<file path="src/rtl/ram_log_ctrl.sv">
// Capture controller that logs a sample stream into a BRAM, then replays it over a ready/valid stream.
// Optional macro RAM_LOG_DECIM_EN adds i_decim: only the first of every i_decim+1 valid samples is stored.
`timescale 1ns/1ps
module ram_log_ctrl #(
  parameter int NB_ADDR = 15,
  parameter int NB_DATA = 14
) (
  input  logic               clock,
  input  logic               i_reset,
  input  logic               i_start,
  input  logic [NB_DATA-1:0] i_sample,
  input  logic               i_sample_valid,
  input  logic               i_read_req,
`ifdef RAM_LOG_DECIM_EN
  input  logic [3:0]         i_decim,
`endif
  output logic [NB_DATA-1:0] o_bram_wdata,
  output logic [NB_ADDR-1:0] o_bram_waddr,
  output logic               o_bram_we,
  output logic [NB_ADDR-1:0] o_bram_raddr,
  output logic               o_bram_re,
  input  logic [NB_DATA-1:0] i_bram_rdata,
  output logic [NB_DATA-1:0] o_data,
  output logic               o_data_valid,
  input  logic               i_data_ready,
  output logic               o_busy,
  output logic               o_done
);

  typedef enum logic [2:0] {
    IDLE, CAPTURE, DONE, RD_ISSUE, RD_WAIT, RD_HOLD
  } state_t;

  localparam logic [NB_ADDR-1:0] LP_LAST = '1;
  localparam logic [NB_ADDR-1:0] LP_ONE  = NB_ADDR'(1);

  state_t             r_state;
  logic [NB_ADDR-1:0] r_wptr;
  logic [NB_ADDR-1:0] r_rptr;
  logic [NB_DATA-1:0] r_data;
  logic               r_valid;
  logic               r_re;
  logic               r_busy;
  logic               r_done;
  logic               w_accept;
  logic               w_we;

`ifdef RAM_LOG_DECIM_EN
  logic [3:0] r_decim_cnt;
  assign w_accept = i_sample_valid && (r_decim_cnt == 4'd0);
`else
  assign w_accept = i_sample_valid;
`endif

  // Write side is driven in the cycle the sample is presented; the state gate keeps it idle under reset.
  assign w_we         = (r_state == CAPTURE) && w_accept;
  assign o_bram_we    = w_we;
  assign o_bram_wdata = w_we ? i_sample : '0;
  assign o_bram_waddr = r_wptr;
  assign o_bram_raddr = r_rptr;
  assign o_bram_re    = r_re;
  assign o_data       = r_data;
  assign o_data_valid = r_valid;
  assign o_busy       = r_busy;
  assign o_done       = r_done;

  always_ff @(posedge clock or negedge i_reset) begin
    if (!i_reset) begin
      r_state <= IDLE;
      r_wptr  <= '0;
      r_rptr  <= '0;
      r_data  <= '0;
      r_valid <= 1'b0;
      r_re    <= 1'b0;
      r_busy  <= 1'b0;
      r_done  <= 1'b0;
`ifdef RAM_LOG_DECIM_EN
      r_decim_cnt <= 4'd0;
`endif
    end else begin
      case (r_state)
        IDLE: begin
          if (i_start) begin
            r_state <= CAPTURE;
            r_wptr  <= '0;
            r_busy  <= 1'b1;
`ifdef RAM_LOG_DECIM_EN
            r_decim_cnt <= 4'd0;
`endif
          end
        end
        CAPTURE: begin
`ifdef RAM_LOG_DECIM_EN
          if (i_sample_valid)
            r_decim_cnt <= (r_decim_cnt == i_decim) ? 4'd0 : r_decim_cnt + 4'd1;
`endif
          if (w_we) begin
            r_wptr <= r_wptr + LP_ONE;
            if (r_wptr == LP_LAST) begin
              r_state <= DONE;
              r_busy  <= 1'b0;
              r_done  <= 1'b1;
            end
          end
        end
        DONE: begin
          // A restart takes priority over a readout request arriving in the same cycle.
          if (i_start) begin
            r_state <= CAPTURE;
            r_wptr  <= '0;
            r_busy  <= 1'b1;
            r_done  <= 1'b0;
`ifdef RAM_LOG_DECIM_EN
            r_decim_cnt <= 4'd0;
`endif
          end else if (i_read_req) begin
            r_state <= RD_ISSUE;
            r_rptr  <= '0;
            r_re    <= 1'b1;
            r_busy  <= 1'b1;
            r_done  <= 1'b0;
          end
        end
        RD_ISSUE: begin
          r_re    <= 1'b0;
          r_state <= RD_WAIT;
        end
        RD_WAIT: begin
          r_data  <= i_bram_rdata;
          r_valid <= 1'b1;
          r_state <= RD_HOLD;
        end
        RD_HOLD: begin
          if (i_data_ready) begin
            r_valid <= 1'b0;
            if (r_rptr == LP_LAST) begin
              r_state <= IDLE;
              r_rptr  <= '0;
              r_busy  <= 1'b0;
            end else begin
              r_rptr  <= r_rptr + LP_ONE;
              r_re    <= 1'b1;
              r_state <= RD_ISSUE;
            end
          end
        end
        default: r_state <= IDLE;
      endcase
    end
  end

endmodule

</file>
<file path="config.mk">
export PLATFORM = asap7
export DESIGN_NAME = ram_log_ctrl
export DESIGN_NICKNAME = d
export VERILOG_FILES = /design/src/rtl/ram_log_ctrl.sv
export SDC_FILE = /design/constraint.sdc
export NUM_CORES = 1
export LEC_CHECK = 0
export BUFFER_PORTS_ARGS = -buffer_cell BUFx2_ASAP7_75t_R
export CAP_MARGIN = 5
export CORE_MARGIN = 1
export CORE_UTILIZATION = 35
export CORNER = WC
export DETAILED_ROUTE_END_ITERATION = 16
export GPL_TIMING_DRIVEN = 0
export PLACE_DENSITY = 0.71
export SLEW_MARGIN = 20
export SYNTH_ARGS = -nofsm -noshare
export SYNTH_HDL_FRONTEND = slang
export SYNTH_SLANG_ARGS = --single-unit
</file>
<file path="constraint.sdc">
# times in ps, capacitances in fF
create_clock -name clock -period 440 [get_ports clock]
set_input_delay 88 -clock clock [delete_from_list [all_inputs] [get_ports clock]]
set_output_delay 88 -clock clock [all_outputs]
set_load 1 [all_outputs]
</file>
Yosys cells after proc, flatten, opt, wreduce, memory -nomap -nowiden
Cells that the tools add are included.
{ "totals": {"ff_bits": 51, "latchBits": 0, "ramBits": 0, "romBits": 0, "in_bits": 34, "out_inout_bits": 63, "elab_cells": 79, "n_memories": 0} }
{ "op_classes": {"n_addsub": 2, "multipliers": 0, "div": 0, "n_lt_le_gt_ge": 0, "eq_ne": 17, "n_shift": 0, "n_mux": 36, "bitwise_logic": 0, "reduce_logical": 16} }
{ "ops": {"columns": ["op", "count"], "rows": [
  ["2-to-1 mux 15 bit", 6],
  ["one-hot mux 15 bit (2 select lines)", 2],
  ["adder 15 x 1 -> 15 bit (second input constant)", 2],
  ["== test 15 bit (second input constant)", 2],
  ["2-to-1 mux 3 bit", 6],
  ["one-hot mux 3 bit (6 select lines)", 1],
  ["2-to-1 mux 1 bit", 15],
  ["2-to-1 mux 14 bit", 1],
  ["inequality test 2 bit (second input constant)", 7],
  ["AND reduction 5 bit", 2],
  ["AND reduction 4 bit", 2],
  ["nonzero test 2 bit", 4],
  ["AND reduction 7 bit", 1],
  ["== test 3 x 2 -> 1 bit (second input constant)", 2],
  ["== test 3 bit (second input constant)", 2],
  ["inequality test 2 x 1 -> 1 bit (second input constant)", 2],
  ["one-hot mux 1 bit (2 select lines)", 2],
  ["one-hot mux 1 bit (4 select lines)", 1],
  ["nonzero test 4 bit", 1],
  ["== test 3 x 1 -> 1 bit (second input constant)", 1],
  ["zero test 3 bit", 1],
  ["inequality test 3 bit (second input constant)", 1],
  ["one-hot mux 1 bit (3 select lines)", 1],
  ["AND reduction 3 bit", 1],
  ["5 further kinds", 5]
]} }

Logic depth before layout (Yosys ltp)
Gate-level depths: netlist of run 1.
{ "depth": {"ltp_word": 4, "depth_mapped": 8, "mapped_depth_nobuf": 6} }

Worst setup path before layout of run 1
OpenSTA, ideal clock, no wires.
{ "synth_timing": {"path_kind": "reg-to-reg", "start": "register r_rptr[1], in the netlist o_bram_raddr[1]", "end": "register r_busy, in the netlist o_busy", "setup_time_ps": 11.9, "arrival_time_ps": 467.2, "t_required_ps": 428.1, "slack_ps": -39.1, "stages_incl_launch_ff": 7, "n_path_buf": 0, "period_less_slack_ps": 479.1, "path_cell_list": "DFFASRHQNx1 -> OR5x1 -> OR5x1 -> OA31x2 -> OR4x1 -> OR4x1 -> OA21x2"} }
{ "synth_via": {"elab_chain_len": 3} }
{ "synth_lines": {"columns": ["item", "line", "rtl"], "rows": [
  ["start: declaration", "39", "logic [NB_ADDR-1:0] r_rptr;"],
  ["start signal: assignment", "141", "r_rptr <= r_rptr + LP_ONE;"],
  ["== test 15 bit", "136", "if (r_rptr == LP_LAST) begin"],
  ["inequality test 2 bit (no line)", null, null],
  ["AND reduction 7 bit (no line)", null, null],
  ["end signal: assignment", "111", "r_busy <= 1'b1;"],
  ["end signal: assignment", "120", "r_busy <= 1'b1;"],
  ["end signal: assignment", "139", "r_busy <= 1'b0;"],
  ["end: declaration", "43", "logic r_busy;"]
]} }
No other way between the ends.
A chain may end at the register's enable or synchronous reset.

Worst setup path in the final report of run 1
{ "layout_timing": {"start": "register r_state[0]", "end": "output o_bram_we"} }
{ "layout_via": {"elab_chain_len": 2} }
{ "layout_lines": {"columns": ["item", "line", "rtl"], "rows": [
  ["start: declaration", "37", "state_t r_state;"],
  ["start signal: assignment", "69", "r_state <= IDLE;"],
  ["start signal: assignment", "84", "r_state <= CAPTURE;"],
  ["start signal: assignment", "100", "r_state <= DONE;"],
  ["== test 3 x 1 -> 1 bit", "56", "assign w_we = (r_state == CAPTURE) && w_accept;"],
  ["logical AND 1 bit", "56", null],
  ["end: declaration", "19", "output logic o_bram_we,"]
]} }
No other way between the ends.

==> results.py, run 1 <==
metrics = {
    "outcome": {
        "status": "complete, but fails checks",
        "violations": "setup timing",
    },
    "synth": {
        "syn-cell-area_um2": 40.5,
        "synthCells": 298,
        "syn_area_per_cell_um2": 0.136,
        "ys.warnings.count": 1,
        "yosysSeqAreaShare_pct": 47.8,
        "synth_cell_types": 27,
        "synth-seq-cells": 51,
    },
    "clocking": {
        "cts.path.max_buffers": 2,
        "cts_buffers": 5,
        "clock_sinks": 51,
        "path_clk_slew_ps": 43,
        "cts_tree": "built",
        "cts-htree-levels": 2,
        "clk_latency_ps": 86,
        "root_buffer": "BUFx4",
    },
    "run": {
        "maxCapViolations": 0,
    },
    "finish": {
        "fin_area_um2": 59.2,
        "layout_commonest_cell": "BUFx2",
        "final_cell_mix": "BUFx2 (136), INVx1 (53), DFFASRHQNx1 (51), TIEHIx1 (51), AND3x1 (33)",
        "drive_gt1_share_pct": 43.9,
        "n_antenna_cell": 0,
        "finalNonFillerCells": 591,
        "syn_to_final_growth_pct": 46.3,
        "fillCellCount": 614,
        "fin_util_pct": 52.6,
        "nets": 546,
    },
    "critical_path": {
        "end_kind": "output port",
        "cp_slowest_stage_delay_ps": 101,
        "worstPathArrival_ps": 380,
        "rrSetupSlack_ps": -25,
        "crit_fanout": 4,
        "worst_setup_path_start_kind": "flip-flop",
        "path_class": "flip-flop to output port",
        "slowest_stage": "DFFASRHQNx1",
        "critPathBufInv": 4,
        "required_ps": 352,
        "cp_top_family": "buffers and inverters",
        "worstPathCellList": "BUFx3 > BUFx6f > OR4x1 > INVx1 > BUFx3",
        "crit_path_frequent_cell": "BUFx3",
    },
    "sta": {
        "skew_ps": 6.47,
        "drv_slew": 0,
        "rsz0062_at_grt": "yes",
        "min_period_ps": 468,
        "setup_viol": 30,
        "worstMarginPinSlew_ps": 88.2,
        "relSlewSlack_pct": 72.4,
        "fin_crit_sh_pct": 106,
        "hold_viol": 0,
        "clock.fmax_mhz": 2140,
        "hold_slack_ps": 16.2,
        "setup_ws_ps": -27.6,
    },
    "grt": {
        "grt_pass1_vias": 3239,
        "grt_max_degree": 25,
        "overflow": 0,
        "grt.total_usage_pct": 7.05,
        "grt_pass1_wl_um": 1530,
    },
    "placed_design": {
        "gp_congestion": 0.546,
        "dpl.cell_count": 524,
        "place_ws_ps": -60.4,
        "placed_area_um2": 52.5,
        "portBuffers": 96,
        "dp_hpwl_um": 687,
    },
    "power_and_ir_drop": {
        "p_leak_uw": 0.683,
        "max-vdd-ir-drop_v": 0.00352,
        "p_per_area_nw_per_um2": 8770,
    },
    "min_path": {
        "hp-class": "input port to async pin",
    },
    "die": {
        "start_util_pct": 35.9,
        "die_area_um2": 163,
        "die_w_um": 12.8,
        "io-pin-count": 97,
        "core_area_um2": 113,
        "die_y_um": 12.8,
        "num_rows": 39,
    },
    "routing": {
        "ant_nets": 0,
        "drt_wl_total_um": 955,
        "via_per_inst": 5.89,
        "drc": 0,
        "drt_first_pass_iters": 3,
        "wl_per_cell_um": 1.62,
        "via_count": 3481,
        "drtIter0Drc": 53,
    },
}
## Yosys cell counts
master | instances | area (um2)
AND2x2 | 15 | 1.31
AO22x1 | 1 | 0.131
INVx1 | 54 | 2.36
XNOR2x2 | 11 | 1.76
INVx2 | 1 | 0.0583
AO221x1 | 1 | 0.146
AO211x2 | 1 | 0.233
XNOR2x1 | 1 | 0.175
DFFASRHQNx1 | 51 | 19.3
AND3x1 | 34 | 2.97
AND4x1 | 2 | 0.204
OR5x1 | 7 | 0.816
OAI21x1 | 7 | 0.816
AOI21x1 | 5 | 0.583
AOI22x1 | 1 | 0.146
TIEHIx1 | 1 | 0.0437
OR2x2 | 6 | 0.525
OA31x2 | 1 | 0.219
NAND2x1 | 9 | 0.787
BUFx3 | 1 | 0.0875
INVx3 | 1 | 0.0729
OA21x2 | 4 | 0.408
OR4x1 | 13 | 1.33
OR3x1 | 14 | 1.22
BUFx2 | 12 | 0.875
NOR2x1 | 22 | 1.92
AO21x1 | 22 | 1.92
## metal layers
metal	global-route usage (%)	wire, um
M7	0	0
M6	0	0
M5	1.68	24
M4	2.36	102
M3	14.1	452
M2	16.5	375
## through the flow
step | TNS (ps) | total power (uW)
floorplan | -174 | 334
global placement | -676 | 400
detailed placement | -784 | 404
CTS | -618 | 516
global route | -847 | 540
finish | -534 | 519
## registers in the layout, indices dropped and copies added (netlist names)
name / cells
o_data_valid: 1
o_busy: 1
o_data: 14
o_bram_raddr: 15
r_state: 3
o_bram_waddr: 15
o_done: 1
o_bram_re: 1
## power breakdown
group | internal [uW] | switching, uW
clock | 32.5 | 35.7
combinational | 156 | 127
sequential | 143 | 24.0
## worst reg2reg max path, stage delays in order, from the launching register on
cell and delay [ps]:
DFFASRHQNx1 101, BUFx3 40, BUFx6f 26, OR4x1 70, AO21x2 55, BUFx6f 32
OR4x1 59, NAND2x1 21, AND3x1 40
## timing repair
item                                    CTS  global route
pin swaps                                39            14
endpoints found under the hold margin    11             0
endpoints found under the setup margin   42            38
gates cloned                              1             0
hold buffers                              1             0
setup buffers                            51             7
gates resized for setup                  45             3
## area by class of cell
class	count	area, um2	area share [%]
buffer	12	1.17	1.97
timing repair buffer	158	12.6	21.3
sequential	51	19.3	32.7
clock buffer	7	0.919	1.55
tie	51	2.23	3.77
inverter	56	2.57	4.33
clock inverter	1	0.117	0.197
multi-input combinational	177	18.0	30.4
tap	78	2.27	3.84
## worst paths after layout
kind,cells after the start,endpoint,startpoint
worst min-delay path,2,o_bram_raddr[1],i_reset
worst max register to register,8,o_bram_waddr[13],r_state[0]
max in group asynchronous,4,o_data[9],i_reset
worst min register to register,1,o_bram_re,o_bram_re
worst max-delay path,5,o_bram_we,r_state[0]
min in group clock,2,o_data[3],i_bram_rdata[3]
## kinds of logic after synthesis
kind of cell | after synthesis | synth area share, %
xor+xnor | 12 | 4.79
buf+inv | 69 | 8.54
flops | 51 | 47.8
other cells | 1 | 0.108
simple gates | 122 | 27.4
compound gates | 43 | 11.4
No activity file was read; power rests on OpenSTA's default activity.
==> run 2, diff against run 1 <==
==> constraint.sdc (replaced) <==
# times in ps, capacitances in fF
create_clock -name clock -period 440 [get_ports clock]
set_input_delay 22 -clock clock [delete_from_list [all_inputs] [get_ports clock]]
set_output_delay 22 -clock clock [all_outputs]
set_load 1 [all_outputs]
==> results.py, run 2 (synthesis results as in run 1) <==
metrics = {
    "clocking": {
        "cts_tree": "built",
        "cts.path.max_buffers": 2,
        "clock_sinks": 51,
        "root_buffer": "BUFx4",
        "cts-htree-levels": 2,
        "path_clk_slew_ps": 43,
        "clk_latency_ps": 86,
        "cts_buffers": 5,
    },
    "sta": {
        "hold_slack_ps": 13.4,
        "clock.fmax_mhz": 2180,
        "relSlewSlack_pct": 71.9,
        "hold_viol": 0,
        "min_period_ps": 458,
        "skew_ps": 6.39,
        "setup_ws_ps": -18.0,
        "fin_crit_sh_pct": 104,
        "worstMarginPinSlew_ps": 89.8,
        "rsz0062_at_grt": "yes",
        "drv_slew": 0,
        "setup_viol": 13,
    },
    "critical_path": {
        "r2r_end": "o_bram_raddr[12]",
        "r2r_start": "r_state[1]",
        "path_class": "flip-flop to flip-flop",
        "reg2regPathDepth": 6,
        "crit_path_frequent_cell": "OR5x1",
        "worstPathCellList": "BUFx6f > OR5x1 > AO21x2 > OR5x1 > XNOR2x1 > AND2x2",
        "cp_top_family": "simple AND/OR/NAND/NOR gates",
        "rrSetupSlack_ps": -18,
        "crit_fanout": 7,
        "end_kind": "flip-flop",
        "required_ps": 498,
        "worst_setup_path_start_kind": "flip-flop",
        "worstPathArrival_ps": 516,
        "critPathBufInv": 1,
        "cp_slowest_stage_delay_ps": 100,
        "slowest_stage": "DFFASRHQNx1",
    },
    "die": {
        "die_w_um": 12.8,
        "num_rows": 39,
        "die_area_um2": 163,
        "io-pin-count": 97,
        "core_area_um2": 113,
        "die_y_um": 12.8,
        "start_util_pct": 35.9,
    },
    "finish": {
        "n_antenna_cell": 0,
        "layout_commonest_cell": "BUFx2",
        "syn_to_final_growth_pct": 51.1,
        "nets": 577,
        "final_cell_mix": "BUFx2 (172), INVx1 (53), DFFASRHQNx1 (51), TIEHIx1 (51), AND3x1 (33)",
        "drive_gt1_share_pct": 46.7,
    },
    "placed_design": {
        "gp_congestion": 0.546,
        "portBuffers": 96,
        "place_ws_ps": -60.4,
        "dp_hpwl_um": 687,
    },
    "routing": {
        "drtIter0Drc": 59,
        "via_per_inst": 5.80,
        "drt_first_pass_iters": 3,
        "via_count": 3609,
        "drt_wl_total_um": 970,
        "wl_per_cell_um": 1.56,
        "drc": 0,
        "ant_nets": 0,
    },
    "min_path": {
        "hp-class": "input port to flip-flop",
        "hp-start": "i_bram_rdata[3]",
        "holdPathStages": 4,
        "min_to": "o_data[3]",
    },
    "power_and_ir_drop": {
        "p_per_area_nw_per_um2": 8470,
        "internal_power_uw": 331,
        "p_switching_uw": 186,
        "power_frac_comb_pct": 54.3,
        "max-vdd-ir-drop_v": 0.00389,
        "clkPwrFrac_pct": 13.1,
        "swShare_pct": 36.0,
        "pwr-share-seq_pct": 32.5,
        "p_leak_uw": 0.699,
    },
    "outcome": {
        "violations": "setup timing",
        "status": "complete, but fails checks",
    },
    "grt": {
        "grt_max_degree": 25,
        "overflow": 0,
        "grt_pass1_vias": 3369,
        "grt.total_usage_pct": 7.18,
        "grt_pass1_wl_um": 1570,
    },
    "run": {
        "maxCapViolations": 0,
    },
}
==> run 2: changes by cell type in the layout (fill, tap and decap cells not counted) <==
| cell | delta |
|---|---|
| BUFx2 | +36 |
| BUFx3 | -3 |
| BUFx6f | -2 |
| INVx2 | +2 |
| INVx4 | -2 |
| NOR2x1 | +1 |
| NOR2x2 | -1 |
| OR3x1 | +1 |
| OR3x2 | -1 |
==> run 2: how the worst max path moves through the flow <==
stage | start | endpoint | slack (ps) | cells after the start
final | r_state[1] | o_bram_raddr[12] | -18 | 6
after global routing | r_state[1] | o_bram_raddr[12] | -25 | 6
after CTS | o_bram_raddr[3] | o_busy | -23 | 6
after detailed placement | r_state[0] | o_bram_raddr[12] | -60 | 7
after global placement | r_state[0] | o_bram_raddr[12] | -57 | 7
after floorplan | r_state[0] | o_bram_raddr[12] | -31 | 7
==> run 2: cell type report <==
| type | count | area (um2) |
|---|---|---|
| fill | 597 | 51.4 |
| sequential | 51 | 19.3 |
| multi-input combinational | 177 | 17.9 |
| timing repair buffer | 189 | 14.7 |
| inverter | 56 | 2.51 |
| tap | 78 | 2.27 |
| tie | 51 | 2.23 |
| buffer | 12 | 1.17 |
| clock buffer | 7 | 0.919 |
| clock inverter | 1 | 0.117 |
==> run 2: worst reg2reg max path: cells and delay by family (launching register included) <==
family	cells	stage delay, ps
AOI/OAI and AO/OA	1	62
xor gates and xnor gates	1	22
buffers and inverters	1	38
DFF	1	100
and+or+nand+nor	3	209
==> run 2: metal layers <==
layer  vias to the layer above  part of all wire (%)  GRT usage [%]  wire length [um]
M1                        1408                     -              -                 -
M2                        1960                    40           16.8               386
M3                         206                    48           14.4               462
M4                          35                    10           2.40                98
M5                           0                   2.3           1.48                22
M6                           0                     0              0                 0
M7                           -                     0              0                 0
==> run 2: power by group through the flow <==
stage,Sequential (uW),Clock [uW],Combinational (uW)
after floorplan,174,0,160
after global placement,177,0,223
after detailed placement,179,0,225
after CTS,169,69.3,269
after global routing,171,72.2,296
final,169,68.0,281
==> run 2: repair_timing <==
| item | 4_1_cts | 5_1_grt |
|---|---|---|
| setup buffers | 44 | 11 |
| hold endpoints to repair | 46 | 0 |
| gates cloned | 1 | 0 |
| setup endpoints to repair | 37 | 32 |
| hold buffers | 35 | 0 |
| gates resized for setup | 18 | 13 |
| pin swaps | 23 | 24 |
==> run 2: stage by stage <==
stage               util, %  power [uW]  area, um2  setup TNS, ps  std cells
floorplan                 -         334       42.7           -174        348
global placement       46.2         400       52.0           -604        522
detailed placement     46.6         404       52.5           -657        524
CTS                    53.4         508       60.1          -92.9        611
global route           54.3         539       61.1           -256        622
finish                 54.3         518       61.1          -81.1        622
==> run 3, diff against run 2 <==
CELL_PAD_IN_SITES_DETAIL_PLACEMENT = 1   (was not set)
CELL_PAD_IN_SITES_GLOBAL_PLACEMENT = 1   (was not set)
PLACE_DENSITY = 0.85   (was 0.71)
==> results.py, run 3 (synthesis results as in run 1) <==
metrics = {
    "critical_path": {
        "worst_setup_path_start_kind": "flip-flop",
        "reg2regPathDepth": 7,
        "required_ps": 502,
        "path_class": "flip-flop to flip-flop",
        "end_kind": "flip-flop",
        "crit_fanout": 4,
        "worstPathArrival_ps": 534,
    },
    "clocking": {
        "path_clk_slew_ps": 41,
        "root_buffer": "BUFx4",
        "clk_latency_ps": 84,
        "cts.path.max_buffers": 2,
        "clock_sinks": 51,
        "cts-htree-levels": 2,
        "cts_buffers": 5,
        "cts_tree": "built",
    },
    "grt": {
        "grt.total_usage_pct": 8.16,
        "grt_max_degree": 25,
        "grt_pass1_wl_um": 1750,
        "overflow": 0,
        "grt_pass1_vias": 3590,
    },
    "routing": {
        "drt_first_pass_iters": 4,
        "via_count": 3739,
        "drt_wl_total_um": 1120,
        "drc": 0,
        "via_per_inst": 5.93,
        "wl_m4_um": 80,
        "dr_wl_m3_um": 583,
        "wl_m2_um": 411,
        "ant_nets": 0,
        "wl_per_cell_um": 1.78,
        "drtIter0Drc": 69,
    },
    "placed_design": {
        "placed_area_um2": 52.5,
        "dp_hpwl_um": 738,
        "gp_congestion": 0.561,
        "portBuffers": 96,
        "dpl.cell_count": 524,
    },
    "sta": {
        "relSlewSlack_pct": 71.0,
        "clock.fmax_mhz": 2120,
        "setup_viol": 19,
        "rsz0062_at_grt": "yes",
        "worstMarginPinSlew_ps": 92.8,
        "drv_slew": 0,
        "setup_ws_ps": -31.5,
        "min_period_ps": 471,
        "skew_ps": 6.49,
        "fin_crit_sh_pct": 107,
        "hold_viol": 0,
    },
    "outcome": {
        "violations": "setup timing",
        "status": "complete, but fails checks",
    },
    "die": {
        "die_area_um2": 163,
        "die_w_um": 12.8,
        "start_util_pct": 35.9,
        "num_rows": 39,
        "die_y_um": 12.8,
        "io-pin-count": 97,
        "core_area_um2": 113,
    },
    "finish": {
        "finalNonFillerCells": 630,
        "syn_to_final_growth_pct": 52.6,
        "n_antenna_cell": 0,
        "drive_gt1_share_pct": 47.8,
        "layout_commonest_cell": "BUFx2",
        "nets": 586,
        "fin_util_pct": 54.9,
        "final_cell_mix": "BUFx2 (186), INVx1 (52), DFFASRHQNx1 (51), TIEHIx1 (51), AND3x1 (33)",
        "fin_area_um2": 61.8,
        "fillCellCount": 869,
    },
    "min_path": {
        "holdPathStages": 4,
        "hp-class": "input port to flip-flop",
    },
    "power_and_ir_drop": {
        "p_per_area_nw_per_um2": 8420,
        "max-vdd-ir-drop_v": 0.00338,
        "p_leak_uw": 0.709,
    },
    "run": {
        "maxCapViolations": 0,
    },
}
run 3: cell count changes in the layout (fill, tap and decap cells not counted), sizes merged:
cell / delta
BUF: +9
INV: -1
run 3: where the power goes:
group	switching [uW]	internal (uW)
sequential	26.2	143
combinational	129	158
clock	31.9	29.6
run 3: routing by layer:
metal | vias to the layer above | GRT usage, % | part of all wire [%]
M3 | 204 | 17.5 | 52
M2 | 2051 | 17.8 | 37
M1 | 1426 | - | -
M4 | 58 | 1.87 | 7.1
M7 | - | 0 | 0
M6 | 0 | 0 | 0
M5 | 0 | 2.56 | 4.2
run 3: timing repair:
action,4_1_cts,5_1_grt
setup endpoints to repair,36,31
endpoints found under the hold margin,46,0
hold buffers,35,0
cloned,0,1
pin swaps,20,24
gates resized for setup,15,18
setup buffers,37,27
run 3: area by class of cell:
cell class	instances	area (um2)	area share, %
Sequential cell	51	19.3	31.3
Multi-Input combinational cell	177	18.0	29.1
Timing Repair Buffer	198	15.4	24.9
Inverter	56	2.54	4.11
Tap cell	78	2.27	3.68
Tie cell	51	2.23	3.61
Buffer	12	1.17	1.89
Clock buffer	7	0.889	1.44
run 3: worst max-delay path: stages, from the launching register on:
cell and delay [ps]:
DFFASRHQNx1 124, BUFx6f 42, OR4x1 72, AO21x2 55, BUFx6f 31, OR4x1 59, NAND2x1 23, AND3x1 41
run 3: worst paths after layout:
path / start / endpoint / slack, ps
max in group asynchronous: i_reset / o_bram_raddr[4] / 351
hold reg to reg: o_bram_re / o_bram_re / 88
setup reg to reg: r_state[0] / o_bram_waddr[7] / -31
setup / recovery: r_state[0] / o_bram_waddr[7] / -31
hold / removal: i_start / o_bram_waddr[6] / 15
min in group asynchronous: i_reset / o_bram_waddr[7] / 19
run 3: metrics by stage:
stage	setup WS [ps]	total power (uW)	hold WS [ps]	setup TNS (ps)
4_1_cts	-26.3	498	12.2	-168
2_1_floorplan	-30.6	334	-6.25	-174
6_report	-31.5	520	14.5	-230
5_1_grt	-38.3	542	10.9	-465
3_5_place_dp	-67.0	405	30.2	-736
3_3_place_gp	-65.6	400	58.6	-664
